`src/rtl/fmdll_lock_detect.sv`:
```
// FMDLL lock detector: declares lock once the DCDL code settles and drops it on sustained slip.
// Optional acquisition timeout is compiled in with `define FMDLL_LOCK_TIMEOUT_EN.
module fmdll_lock_detect #(
  parameter int unsigned CODE_W      = 10,
  parameter int unsigned TOL         = 2,
  parameter int unsigned LOCK_CNT    = 16,
  parameter int unsigned UNLOCK_TOL  = 4,
  parameter int unsigned UNLOCK_CNT  = 3,
  parameter int unsigned TIMEOUT_UPD = 1024
) (
  input  logic              clk_ext,
  input  logic              rst_n,
  input  logic              en,
  input  logic [CODE_W-1:0] Q,
  input  logic              upd,
  input  logic              lost_clr,
  output logic              lock,
  output logic              lock_lost,
  output logic [CODE_W-1:0] lock_code,
  output logic              rail,
  output logic [1:0]        state,
  output logic              timeout
);

  typedef enum logic [1:0] {
    S_IDLE   = 2'b00,
    S_ACQ    = 2'b01,
    S_LOCKED = 2'b10,
    S_SLIP   = 2'b11
  } state_t;

  localparam logic [CODE_W-1:0] RAIL_HI  = '1;
  localparam logic [CODE_W:0]   TOL_W    = (CODE_W+1)'(TOL);
  localparam logic [CODE_W:0]   UTOL_W   = (CODE_W+1)'(UNLOCK_TOL);
  localparam logic [7:0]        LOCK_W   = 8'(LOCK_CNT);
  localparam logic [3:0]        UNLOCK_W = 4'(UNLOCK_CNT);

  state_t            state_q;
  logic              upd_dly_q;
  logic [CODE_W-1:0] ref_code_q;
  logic              ref_valid_q;
  logic [7:0]        stab_cnt_q;
  logic [3:0]        slip_cnt_q;
  logic              lock_q;
  logic              lock_lost_q;
  logic [CODE_W-1:0] lock_code_q;
  logic              rail_q;

  function automatic logic [CODE_W:0] absdiff(input logic [CODE_W-1:0] a,
                                              input logic [CODE_W-1:0] b);
    logic [CODE_W:0] ea;
    logic [CODE_W:0] eb;
    ea = {1'b0, a};
    eb = {1'b0, b};
    return (ea >= eb) ? (ea - eb) : (eb - ea);
  endfunction

  logic       ev;
  logic       q_rail;
  logic       acq_stable;
  logic       in_win;
  logic [7:0] stab_inc;
  logic [3:0] slip_inc;
  logic       drop;

  always_comb begin
    ev         = upd & ~upd_dly_q;
    q_rail     = (Q == '0) || (Q == RAIL_HI);
    acq_stable = ref_valid_q && !q_rail && (absdiff(Q, ref_code_q) <= TOL_W);
    in_win     = absdiff(Q, lock_code_q) <= UTOL_W;
    stab_inc   = stab_cnt_q + 8'd1;
    slip_inc   = slip_cnt_q + 4'd1;
    // LOCKED holds slip_cnt at 0, so UNLOCK_CNT==1 drops straight from LOCKED
    drop       = ev && !in_win && (slip_inc == UNLOCK_W);
  end

`ifdef FMDLL_LOCK_TIMEOUT_EN
  localparam int unsigned TO_CW = $clog2(TIMEOUT_UPD) + 1;
  localparam logic [TO_CW-1:0] TO_W = TO_CW'(TIMEOUT_UPD);

  logic [TO_CW-1:0] to_cnt_q;
  logic [TO_CW-1:0] to_inc;
  logic             timeout_q;

  assign to_inc  = to_cnt_q + 1'b1;
  assign timeout = timeout_q;
`else
  assign timeout = 1'b0 & (TIMEOUT_UPD != 0);
`endif

  always_ff @(posedge clk_ext or negedge rst_n) begin
    if (!rst_n) begin
      state_q     <= S_IDLE;
      upd_dly_q   <= 1'b0;
      ref_code_q  <= '0;
      ref_valid_q <= 1'b0;
      stab_cnt_q  <= '0;
      slip_cnt_q  <= '0;
      lock_q      <= 1'b0;
      lock_lost_q <= 1'b0;
      lock_code_q <= '0;
      rail_q      <= 1'b0;
`ifdef FMDLL_LOCK_TIMEOUT_EN
      to_cnt_q    <= '0;
      timeout_q   <= 1'b0;
`endif
    end else begin
      upd_dly_q <= upd;
      // Clears come first so a set later in this block wins on the same edge
      if (lost_clr) lock_lost_q <= 1'b0;
`ifdef FMDLL_LOCK_TIMEOUT_EN
      if (lost_clr) timeout_q <= 1'b0;
      if (state_q != S_ACQ) to_cnt_q <= '0;
`endif
      if (!en) begin
        state_q     <= S_IDLE;
        lock_q      <= 1'b0;
        stab_cnt_q  <= '0;
        slip_cnt_q  <= '0;
        ref_valid_q <= 1'b0;
`ifdef FMDLL_LOCK_TIMEOUT_EN
        to_cnt_q    <= '0;
        timeout_q   <= 1'b0;
`endif
      end else begin
        if (ev && state_q != S_IDLE) rail_q <= q_rail;
        case (state_q)
          S_IDLE: state_q <= S_ACQ;
          S_ACQ: begin
            if (ev) begin
              ref_code_q  <= Q;
              ref_valid_q <= 1'b1;
`ifdef FMDLL_LOCK_TIMEOUT_EN
              if (to_inc == TO_W) begin
                timeout_q <= 1'b1;
                to_cnt_q  <= '0;
              end else begin
                to_cnt_q  <= to_inc;
              end
`endif
              if (acq_stable) begin
                if (stab_inc == LOCK_W) begin
                  state_q     <= S_LOCKED;
                  lock_q      <= 1'b1;
                  lock_code_q <= Q;
                  stab_cnt_q  <= '0;
`ifdef FMDLL_LOCK_TIMEOUT_EN
                  to_cnt_q    <= '0;
`endif
                end else begin
                  stab_cnt_q <= stab_inc;
                end
              end else begin
                stab_cnt_q <= '0;
              end
            end
          end
          S_LOCKED, S_SLIP: begin
            if (ev) begin
              if (drop) begin
                state_q     <= S_ACQ;
                lock_q      <= 1'b0;
                lock_lost_q <= 1'b1;
                ref_valid_q <= 1'b0;
                stab_cnt_q  <= '0;
                slip_cnt_q  <= '0;
              end else if (in_win) begin
                state_q    <= S_LOCKED;
                slip_cnt_q <= '0;
              end else begin
                state_q    <= S_SLIP;
                slip_cnt_q <= slip_inc;
              end
            end
          end
          default: state_q <= S_IDLE;
        endcase
      end
    end
  end

  assign lock      = lock_q;
  assign lock_lost = lock_lost_q;
  assign lock_code = lock_code_q;
  assign rail      = rail_q;
  assign state     = state_q;

endmodule
```
`config.mk`:
```
export PLATFORM = asap7
export DESIGN_NAME = fmdll_lock_detect
export DESIGN_NICKNAME = d
export VERILOG_FILES = /design/src/rtl/fmdll_lock_detect.sv
export SDC_FILE = /design/constraint.sdc
export NUM_CORES = 1
export LEC_CHECK = 0
export BUFFER_PORTS_ARGS = -buffer_cell BUFx2_ASAP7_75t_R
export CORE_MARGIN = 1.5
export CORE_UTILIZATION = 55
export CORNER = TC
export CTS_CLUSTER_SIZE = 10
export DETAILED_ROUTE_END_ITERATION = 6
export HOLD_SLACK_MARGIN = 8.0
export PLACE_DENSITY = 0.75
export SETUP_SLACK_MARGIN = 50.0
export SLEW_MARGIN = 10
export SYNTH_ARGS = -nofsm -noshare
export SYNTH_HDL_FRONTEND = slang
export SYNTH_SLANG_ARGS = --single-unit
```
`constraint.sdc`:
```
# times in ps, capacitances in fF
create_clock -name clk_ext -period 1017 [get_ports clk_ext]
set_clock_uncertainty 5 [all_clocks]
set_input_delay 50.85 -clock clk_ext [delete_from_list [all_inputs] [get_ports clk_ext]]
set_output_delay 50.85 -clock clk_ext [all_outputs]
set_load 5 [all_outputs]
```
# Yosys cells after proc, flatten, opt, wreduce, memory -nomap -nowiden
# Cells that the tools add are included.
# op_classes
add_sub_neg,6
order_cmp,4
eq_ne,14
mux,37
n_bitwise,2
n_reduce_logical,19
# op_table
op,n
8-bit 2-to-1 mux,6
10-bit by 10-bit subtractor with 11-bit output,4
11-bit 2-to-1 mux,2
10-bit >= comparator,2
4-bit 2-to-1 mux,5
8-bit one-hot mux with 2 select lines,1
3-bit inequality test (second input constant),5
1-bit 2-to-1 mux,14
2-bit 2-to-1 mux,6
11-bit by 2-bit <= comparator with 1-bit output (second input constant),1
11-bit by 3-bit <= comparator with 1-bit output (second input constant),1
10-bit == test (second input constant),1
10-bit logical NOT,1
8-bit by 1-bit adder with 8-bit output (second input constant),1
8-bit by 5-bit == test with 1-bit output (second input constant),1
4-bit AND reduction,2
2-bit one-hot mux with 3 select lines,1
6-bit AND reduction,1
1-bit logical AND,5
5-bit AND reduction,1
4-bit by 1-bit adder with 4-bit output (second input constant),1
2-bit == test (second input constant),2
4-bit by 2-bit == test with 1-bit output (second input constant),1
2-bit by 1-bit inequality test with 1-bit output (second input constant),2
12 further kinds,15
# word_totals
ff_bits,39
output_inout_bits,16
word_cells,92

# Depth between registers and ports, before layout
# Gate-level depths: netlist of run 1.
# logic_depth
ltp_word,10
mapped_depth,14
depth_no_buf,12

# Worst setup path after synthesis of run 1
# OpenSTA, ideal clock, no wires.
# synth_path
path_kind,reg2reg
startpoint,register ref_code_q[1]
endpoint,register stab_cnt_q[2]
setup_ps,18.8
arrival_ps,473.0
setup_slack_ps,520.2
path_stages_with_launch,14
n_path_buf,1
cell_sequence,DFFASRHQNx1 INVx1 FAx1 AO211x2 AND5x1 OA211x2 OR3x1 AND5x1 AO32x1 AND5x1 BUFx3 AND4x1 OA21x2 OR3x1
# synth_via
elab_chain_cells,8
# synth_lines
element,line_no,source
start: declaration,40,logic [CODE_W-1:0] ref_code_q;
start signal: assignment,95,ref_code_q <= '0;
start signal: assignment,131,ref_code_q <= Q;
10-bit by 10-bit subtractor with 11-bit output / 10-bit >= comparator (equally long branches),55,return (ea >= eb) ? (ea - eb) : (eb - ea);
11-bit 2-to-1 mux (*),55,
11-bit by 2-bit <= comparator with 1-bit output (*),69,"acq_stable = ref_valid_q && !q_rail && (absdiff(Q, ref_code_q) <= TOL_W);"
1-bit logical AND (*),69,
8-bit 2-to-1 mux (*),141,if (acq_stable) begin
8-bit 2-to-1 mux (*),130,if (ev) begin
8-bit one-hot mux with 2 select lines (*),127,case (state_q)
8-bit 2-to-1 mux (*),115,if (!en) begin
end signal: assignment,151,stab_cnt_q <= stab_inc;
end: declaration,42,logic [7:0] stab_cnt_q;
# Mark *: on every way between the ends. The rest lies on a longest branch, timed or not. The select of a mux whose other input is x is not followed.
# A chain may end at the register's enable or synchronous reset.

# Final worst setup path of run 1
# layout_path
startpoint,register ref_code_q[1]
endpoint,"register lock_code_q[4], in the netlist lock_code[4]"
# layout_via
elab_chain_cells,5
# layout_lines
element,line_no,source
10-bit by 10-bit subtractor with 11-bit output / 10-bit >= comparator (equally long branches),55,
11-bit 2-to-1 mux (*),55,
11-bit by 2-bit <= comparator with 1-bit output (*),69,
1-bit logical AND (*),69,
5-bit AND reduction (no line) (*),-,
end signal: assignment,101,lock_code_q <= '0;
end signal: assignment,145,lock_code_q <= Q;
end: declaration,46,logic [CODE_W-1:0] lock_code_q;
# Mark *: on every way between the ends. The rest lies on a longest branch, timed or not.

==> flow_metrics.py, run 1 <==
metrics = {
    "place": {
        "place.gp.congestion": 0.582,
        "hpwl_um": 856,
        "dp_slack_ps": 466,
        "numPortBuffers": 29,
    },
    "hold_path": {
        "min_path_type": "input pin to asynchronous set/reset pin",
    },
    "power": {
        "p_per_area_nw_per_um2": 2240,
        "p_clk_share_pct": 19.1,
        "internal_power_mw": 0.0844,
        "ir_drop_mv": 0.980,
        "power_mw": 0.141,
        "switching_power_mw": 0.0570,
        "p_sw_share_pct": 40.3,
        "power.leakage_nw": 45.5,
        "combPwrFrac_pct": 50.7,
        "seqPwrFrac_pct": 30.2,
    },
    "clocking": {
        "clock_sinks": 39,
        "cts_tree": "built",
        "clockBufferDepth": 2,
        "cts_setup_buffers": 0,
        "cts_resized": 0,
        "htree_num_levels": 2,
        "cts.root.buffer_cell": "BUFx2",
        "hold_buffers": 4,
        "clk-insertion-delay-late_ps": 57,
        "clk_pin_slew_worst_paths_ps": 44,
        "cts_buffers": 5,
    },
    "sta": {
        "hold_viol_final": 0,
        "period_needed_ps": 554,
        "worst_pin_slew_ps": 246,
        "rsz0062_at_grt": "false",
        "period_share_pct": 54.5,
        "fin_ws_ps": 463,
        "slew_headroom_pct": 23.3,
        "fmax_mhz": 1810,
        "fin_tns_setup_ps": 0,
        "finalSetupViolations": 0,
        "drv_slew": 0,
    },
    "global_routing": {
        "grt_pass1_vias": 3818,
        "grt_use_total_pct": 7.51,
        "grt_pass1_wl_um": 1820,
        "overflow": 0,
        "grt_max_degree": 40,
    },
    "synthesis": {
        "synth.distinct_cells": 42,
        "synth_commonest_cells": "39 x DFFASRHQNx1, 36 x INVx1, 32 x OA21x2, 30 x AO21x1, 30 x NAND2x1",
        "ys_seq_elements": 39,
        "synth.top_cell.area_share_pct": 25.1,
        "yosysTopAreaCell": "DFFASRHQNx1",
        "async_flop_share_pct": 100,
        "synthTopCellsByArea": "DFFASRHQNx1 25%, OA21x2 5.5%, XNOR2x2 5.2%",
        "yosysMostFrequentCell": "DFFASRHQNx1",
        "synth_seq_area_share_pct": 25.1,
        "postSynthCellCount": 459,
        "synthFlopType": "DFFASRHQNx1",
        "post_synth.cell_area_avg_um2": 0.129,
        "yosysWarningCount": 1,
        "syn_area_um2": 59.0,
    },
    "route": {
        "route.detailed.drc": 0,
        "drtPass1Iterations": 3,
        "wl_m2_um": 468,
        "vias": 4259,
        "routed_wl_um": 1130,
        "wl_m3_um": 552,
        "drtAntennaViolNets": 0,
        "viasPerCell": 7.38,
        "highest_layer": "M5",
        "wl_m4_um": 96,
        "drtIter0Drc": 135,
        "routedWlPerCell_um": 1.95,
    },
    "critical_path": {
        "cp_max_fo": 13,
        "crit_path_cell_trace": "INVx1, FAx1, AO211x2, AND5x1, OA211x2, OR3x1, AND5x1, AO32x1, AND5x1, NAND2x1, OA21x2",
        "rrSetupSlack_ps": 463,
        "slowest_delay_ps": 87,
        "worstReg2RegEnd": "lock_code[4]",
        "r2r-start": "ref_code_q[1]",
        "cp-start-kind": "register",
        "crit_type": "register to register",
        "crit_path_end_kind": "register",
        "required_ps": 1063,
        "arrival_ps": 600,
        "crit_slowest_cell": "DFFASRHQNx1",
        "critPathBufInv": 1,
        "crit_family": "simple AND/OR/NAND/NOR gates",
        "crit_top_cell": "AND5x1",
        "r2r_cells": 11,
    },
    "final_layout": {
        "final_nets": 519,
        "area_growth_pct": 6.82,
        "num_antenna_cells": 0,
        "drive_gt1_share_pct": 38.0,
    },
    "floorplan": {
        "fp.dieH_um": 13.4,
        "start_util_pct": 57.3,
        "io_pins": 31,
        "fp.dieW_um": 13.4,
        "rows": 37,
        "core_um2": 103,
        "die-area_um2": 178,
    },
    "run": {
        "max_cap_viol_count": 0,
    },
    "run_status": {
        "status": "complete, no violations",
    },
}
-- per-stage QoR --
stage | std cells | hold slack (ps) | area [um2] | utilization [%]
finish | 577 | 10.4 | 63.0 | 61.2
global route | 577 | 11.8 | 63.0 | 61.2
CTS | 577 | 12.9 | 63.0 | 61.2
detailed placement | 565 | 52.4 | 62.0 | 60.2
global placement | 565 | 52.0 | 62.0 | 60.2
floorplan | 497 | 24.7 | 60.7 | -
-- flip-flops by register name, indices dropped and copies added, names as in the netlist --
name and count:
lock_code 10, ref_code_q 10, stab_cnt_q 8, slip_cnt_q 4, state 2, lock 1
lock_lost 1, rail 1, ref_valid_q 1, upd_dly_q 1
-- power groups by stage --
stage	logic [mW]	clock network (mW)	registers, mW
2_1_floorplan	0.0685	0	0.0407
5_1_grt	0.0746	0.0285	0.0432
6_report	0.0717	0.0269	0.0428
3_3_place_gp	0.0705	0	0.0438
4_1_cts	0.0716	0.0269	0.0428
3_5_place_dp	0.0711	0	0.0439
-- routing by layer --
metal  global-route usage (%)  vias up
M5                      0.843        0
M2                       18.8     2381
M6                          0        0
M3                       14.8      208
M1                          -     1660
M4                       1.91       10
M7                          0        -
-- cells by family after synthesis --
kind of cell	Yosys count	share of synthesized area, %
buf+inv	71	7.66
simple gates	156	24.7
xor+xnor	41	11.2
compound gates	137	28.1
flops	39	25.1
other cells	2	0.148
fa+ha+maj	13	3.14
-- cell type report --
type	count	area [um2]
timing repair buffer	33	2.41
tie	40	1.75
inverter	36	1.57
clock buffer	6	0.569
fill	566	40.0
tap	74	2.16
clock inverter	2	0.175
sequential	39	14.8
multi-input combinational	347	39.6
-- worst max path at each step --
stage	startpoint	cells after the start	to
floorplan	ref_code_q[1]	13	stab_cnt_q[2]
global placement	Q[1]	12	stab_cnt_q[6]
detailed placement	Q[1]	12	stab_cnt_q[4]
CTS	ref_code_q[1]	11	lock_code[5]
global route	ref_code_q[1]	11	lock_code[2]
finish	ref_code_q[1]	11	lock_code[4]
-- placed cells by master (no fill, tap or decap), types with 18 or more instances in the layout --
| cell | Yosys | final |
|---|---|---|
| NOR2x1 | 18 | 18 |
| AO21x1 | 30 | 30 |
| TIEHIx1 | 1 | 39 |
| OA21x2 | 32 | 32 |
| BUFx2 | 24 | 38 |
| DFFASRHQNx1 | 39 | 39 |
| NAND2x1 | 30 | 30 |
| OR2x2 | 21 | 21 |
| AND2x2 | 21 | 21 |
| XOR2x2 | 19 | 19 |
| INVx1 | 36 | 36 |
| XNOR2x2 | 19 | 19 |
(Power assumes the default switching activity.)
==> run 2, diff against run 1 <==
Settings changed: PLACE_DENSITY 0.75 to 0.78.
Clock period 1017 ps to 490 ps, I/O delays scaled along.
==> run 2 against run 1 <==
Net effect:
- die area unchanged
- critical path depth up 2
- via count up 9.4%
- wire length up 9.1%
- cell count up 9.7%
- non-clock buffer count up 55
- clock power up 110%
- total power up 120%
- count of clock-buffer cells in the layout up 1
- utilization up 5.8 points
==> flow_metrics.py, run 2 (synthesized netlist as in run 1, its figures left out) <==
metrics = {
    "run_status": {
        "status": "complete, no violations",
    },
    "clocking": {
        "clock_sinks": 39,
        "cts_buffers": 5,
        "clockBufferDepth": 2,
        "clk-insertion-delay-late_ps": 53,
        "htree_num_levels": 2,
        "cts_tree": "built",
        "cts.root.buffer_cell": "BUFx2",
        "clk_pin_slew_worst_paths_ps": 36,
    },
    "final_layout": {
        "final_common_cell": "BUFx2",
        "final_cell_area_um2": 69.1,
        "final_nets": 576,
        "stdcell_count": 633,
        "final_cell_mix": "47 x BUFx2, 39 x DFFASRHQNx1, 39 x TIEHIx1, 39 x BUFx3, 34 x INVx1",
        "drive_gt1_share_pct": 45.6,
        "num_antenna_cells": 0,
        "area_growth_pct": 17.0,
    },
    "place": {
        "numPortBuffers": 29,
        "hpwl_um": 908,
        "place.gp.congestion": 0.564,
        "dp_cells": 592,
        "dpl-instance-area_um2": 64.6,
        "dp_slack_ps": 11.7,
    },
    "global_routing": {
        "overflow": 0,
        "grt_pass1_wl_um": 1950,
        "grt_max_degree": 40,
        "grt_use_total_pct": 8.00,
        "grt_pass1_vias": 4210,
    },
    "critical_path": {
        "crit_path_end_kind": "register",
        "crit_type": "register to register",
        "required_ps": 519,
        "cp-start-kind": "register",
        "crit_family": "simple AND/OR/NAND/NOR gates",
        "cp_max_fo": 4,
        "crit_top_cell": "AND5x2",
        "critPathBufInv": 1,
        "slowest_delay_ps": 68,
        "arrival_ps": 498,
        "crit_path_cell_trace": "NOR2x1, FAx1, AO211x2, AND5x2, OA211x2, OR3x1, AND5x1, AO32x1, AND5x2, BUFx6f, OAI21x1, OA21x2, OAI22x1",
        "crit_slowest_cell": "DFFASRHQNx1",
    },
    "route": {
        "wl_m3_um": 613,
        "viasPerCell": 7.36,
        "wl_m2_um": 476,
        "routedWlPerCell_um": 1.94,
        "routed_wl_um": 1230,
        "drtIter0Drc": 93,
        "drtPass1Iterations": 4,
        "wl_m4_um": 120,
        "vias": 4659,
        "route.detailed.drc": 0,
        "drtAntennaViolNets": 0,
    },
    "sta": {
        "drv_slew": 0,
        "hold_ws_ps": 9.25,
        "slew_headroom_pct": 41.8,
        "worst_pin_slew_ps": 186,
        "fmax_mhz": 2130,
        "fin_tns_setup_ps": 0,
        "rsz0062_at_grt": "true",
        "period_needed_ps": 469,
        "period_share_pct": 95.8,
        "hold_viol_final": 0,
        "fin_ws_ps": 20.5,
        "finalSetupViolations": 0,
    },
    "floorplan": {
        "die-area_um2": 178,
        "core_um2": 103,
        "io_pins": 31,
        "rows": 37,
        "start_util_pct": 57.3,
        "fp.dieH_um": 13.4,
        "fp.dieW_um": 13.4,
    },
    "power": {
        "power.leakage_nw": 55.9,
        "p_per_area_nw_per_um2": 4440,
        "ir_drop_mv": 1.68,
    },
    "run": {
        "max_cap_viol_count": 0,
    },
    "hold_path": {
        "min_path_type": "input pin to register",
    },
}
## run 2: final timing paths
| check | startpoint | endpoint | slack, ps | cells past startpoint |
|---|---|---|---|---|
| max in group asynchronous | rst_n | lock_code[0] | 429 | 2 |
| worst max register to register | ref_code_q[0] | stab_cnt_q[7] | 21 | 13 |
| min in group asynchronous | rst_n | stab_cnt_q[6] | 11 | 2 |
| worst max-delay path | ref_code_q[0] | stab_cnt_q[7] | 21 | 13 |
| worst min register to register | stab_cnt_q[7] | stab_cnt_q[7] | 57 | 1 |
| worst min-delay path | en | lock | 9 | 3 |
## run 2: power by group
group	internal, mW	total (mW)	switching [mW]
logic	0.0892	0.167	0.0774
registers	0.0739	0.0836	0.00972
clock network	0.0258	0.0566	0.0307
## run 2: layer usage
layer	share of wire (%)	GRT usage, %	up-vias
M7	0	0	-
M6	0	0	0
M5	1.5	1.12	0
M4	9.8	1.73	23
M3	50	16.9	290
M2	39	18.9	2569
M1	-	-	1777
## run 2: area by class of cell
cell class / instances / area [um2]
multi-input combinational: 349 / 40.5
fill: 548 / 34.0
sequential: 39 / 14.8
timing repair buffer: 88 / 7.49
tap: 74 / 2.16
tie: 40 / 1.75
inverter: 36 / 1.60
clock buffer: 7 / 0.744
## run 2: metrics by stage
| step | utilization, % | power [mW] |
|---|---|---|
| finish | 67.0 | 0.307 |
| global route | 67.0 | 0.317 |
| CTS | 66.4 | 0.307 |
| detailed placement | 62.7 | 0.246 |
| global placement | 62.7 | 0.244 |
| floorplan | - | 0.228 |
## run 2: what timing repair did
| item | 4_1_cts | 5_1_grt |
|---|---|---|
| cloned | 1 | 2 |
| hold endpoints to repair | 50 | 0 |
| gates resized for setup | 8 | 5 |
| pin swaps | 24 | 16 |
| hold buffers | 13 | 0 |
| setup endpoints to repair | 24 | 27 |
| setup buffers | 15 | 3 |
## run 2: tightest hold or removal path: stages
cell and delay [ps]:
BUFx2 15, BUFx2 28, AND4x1 20
==> run 3, diff against run 2 <==
Settings changed: CORE_MARGIN 1.5 to 2.5.
==> run 3 against run 2 <==
Net effect:
- die area rose by 32%
- critical path depth did not move
- wire length rose by 7.6%
- hold slack improved by 0.86 ps
- cell count rose by 2.1%
- largest power group unchanged
==> flow_metrics.py, run 3 (synthesized netlist as in run 1, its figures left out) <==
metrics = {
    "run_status": {
        "status": "complete, no violations",
    },
    "place": {
        "dp_slack_ps": 15.9,
        "numPortBuffers": 29,
        "hpwl_um": 922,
        "place.gp.congestion": 0.580,
        "dpl-instance-area_um2": 64.7,
    },
    "critical_path": {
        "r2r-start": "ref_code_q[0]",
        "arrival_ps": 501,
        "endpoint": "stab_cnt_q[7]",
        "crit_top_cell": "AND5x2",
        "crit_path_end_kind": "register",
        "crit_slowest_cell": "DFFASRHQNx1",
        "cp-start-kind": "register",
        "cp_max_fo": 4,
        "crit_cells": 13,
        "crit_type": "register to register",
        "crit_family": "simple AND/OR/NAND/NOR gates",
        "required_ps": 521,
        "worstReg2RegEnd": "stab_cnt_q[7]",
        "critPathBufInv": 1,
        "slowest_delay_ps": 70,
        "rrSetupSlack_ps": 21,
        "r2r_cells": 13,
        "crit_path_cell_trace": "NOR2x1, FAx1, AO211x2, AND5x2, OA211x2, OR3x1, AND5x1, AO32x1, AND5x2, BUFx6f, OAI21x1, OA21x2, OAI22x1",
        "crit_start": "ref_code_q[0]",
    },
    "route": {
        "viasPerCell": 7.29,
        "vias": 4710,
        "route.detailed.drc": 0,
        "drtAntennaViolNets": 0,
        "drtIter0Drc": 145,
        "routed_wl_um": 1320,
        "routedWlPerCell_um": 2.05,
        "drtPass1Iterations": 4,
    },
    "sta": {
        "drv_slew": 0,
        "slew_headroom_pct": 45.3,
        "period_share_pct": 95.7,
        "finalSetupViolations": 0,
        "fin_tns_setup_ps": 0,
        "worst_pin_slew_ps": 175,
        "fmax_mhz": 2130,
        "hold_viol_final": 0,
        "period_needed_ps": 469,
        "fin_ws_ps": 20.9,
        "rsz0062_at_grt": "true",
        "hold_ws_ps": 10.1,
    },
    "final_layout": {
        "fillers": 544,
        "num_antenna_cells": 0,
        "final_common_cell": "BUFx2",
        "final_cell_mix": "54 x BUFx2, 43 x BUFx3, 39 x DFFASRHQNx1, 39 x TIEHIx1, 34 x INVx1",
        "regArea_um2": 14.8,
        "drive_gt1_share_pct": 46.7,
        "final_core_util_pct": 67.9,
        "area_growth_pct": 18.7,
        "multi_input_area_um2": 40.6,
        "final_nets": 588,
        "final_cell_area_um2": 70.0,
    },
    "power": {
        "switching_power_mw": 0.125,
        "power.leakage_nw": 56.6,
        "combPwrFrac_pct": 54.6,
        "p_clk_share_pct": 18.4,
        "ir_drop_mv": 1.77,
        "internal_power_mw": 0.187,
        "p_sw_share_pct": 40.1,
        "seqPwrFrac_pct": 26.9,
        "p_per_area_nw_per_um2": 4450,
    },
    "clocking": {
        "cts.root.buffer_cell": "BUFx2",
        "cts_tree": "built",
        "cts_buffers": 5,
        "clockBufferDepth": 2,
        "htree_num_levels": 2,
        "clk_pin_slew_worst_paths_ps": 43,
        "clock_sinks": 39,
        "clk-insertion-delay-late_ps": 57,
    },
    "floorplan": {
        "fp.dieW_um": 15.4,
        "start_util_pct": 57.3,
        "io_pins": 31,
        "rows": 37,
        "die-area_um2": 236,
        "fp.dieH_um": 15.4,
        "core_um2": 103,
    },
    "global_routing": {
        "grt_pass1_vias": 4142,
        "overflow": 0,
        "grt_use_total_pct": 6.60,
        "grt_pass1_wl_um": 2070,
        "grt_max_degree": 40,
    },
    "run": {
        "max_cap_viol_count": 0,
    },
    "hold_path": {
        "min_path_type": "input pin to register",
    },
}
==> run 3: cell count changes in the layout (fill, tap and decap cells not counted), sizes merged <==
cell	before	now
BUF	95	105
INV	36	38
AND4	9	10
==> run 3: power by group through the flow <==
stage / clock, mW / sequential [mW] / combinational [mW]
6_report: 0.0574 / 0.0840 / 0.170
5_1_grt: 0.0604 / 0.0847 / 0.177
4_1_cts: 0.0579 / 0.0841 / 0.168
3_5_place_dp: 0 / 0.0864 / 0.160
3_3_place_gp: 0 / 0.0862 / 0.158
2_1_floorplan: 0 / 0.0847 / 0.143
==> run 3: layout make-up <==
class | instances | area share [%]
Clock buffer | 6 | 0.812
Clock inverter | 2 | 0.250
Tap cell | 74 | 3.08
Tie cell | 40 | 2.50
Multi-Input combinational cell | 350 | 58.0
Sequential cell | 39 | 21.1
Timing Repair Buffer | 99 | 11.9
Inverter | 36 | 2.29
==> run 3: worst min-delay path by stage <==
stage / from / endpoint / cells past startpoint / slack, ps
2_1_floorplan: rst_n / lock / 0 / -2
3_3_place_gp: upd / upd_dly_q / 1 / 29
3_5_place_dp: upd / upd_dly_q / 1 / 29
4_1_cts: rst_n / stab_cnt_q[5] / 2 / 8
5_1_grt: Q[6] / lock_code[6] / 3 / 10
6_report: lost_clr / lock_lost / 5 / 10
==> run 3: tightest hold or removal path: cells and delay by family <==
| kind | cells | cell delay (ps) |
|---|---|---|
| AOI/OAI and AO/OA | 1 | 7 |
| buffers and inverters | 4 | 63 |
==> run 3: stage by stage <==
step | cells | total power [mW]
2_1_floorplan | 497 | 0.228
3_3_place_gp | 594 | 0.244
3_5_place_dp | 594 | 0.246
4_1_cts | 640 | 0.310
5_1_grt | 646 | 0.322
6_report | 646 | 0.312
==> run 3: routing by layer <==
metal | GRT usage (%) | wire length, um | vias up | part of all wire, %
M5 | 0.929 | 21 | 0 | 1.6
M1 | - | - | 1805 | -
M4 | 2.06 | 154 | 28 | 12
M3 | 13.1 | 643 | 299 | 49
M2 | 15.8 | 502 | 2578 | 38
M6 | 0 | 0 | 0 | 0
M7 | 0 | 0 | - | 0
==> run 3: what timing repair did <==
| item | CTS | global route |
|---|---|---|
| hold buffers | 18 | 2 |
| setup endpoints to repair | 24 | 26 |
| setup buffers | 18 | 2 |
| resized for setup | 7 | 6 |
| hold endpoints to repair | 56 | 2 |
| pin swaps | 24 | 9 |
| gates cloned | 2 | 2 |
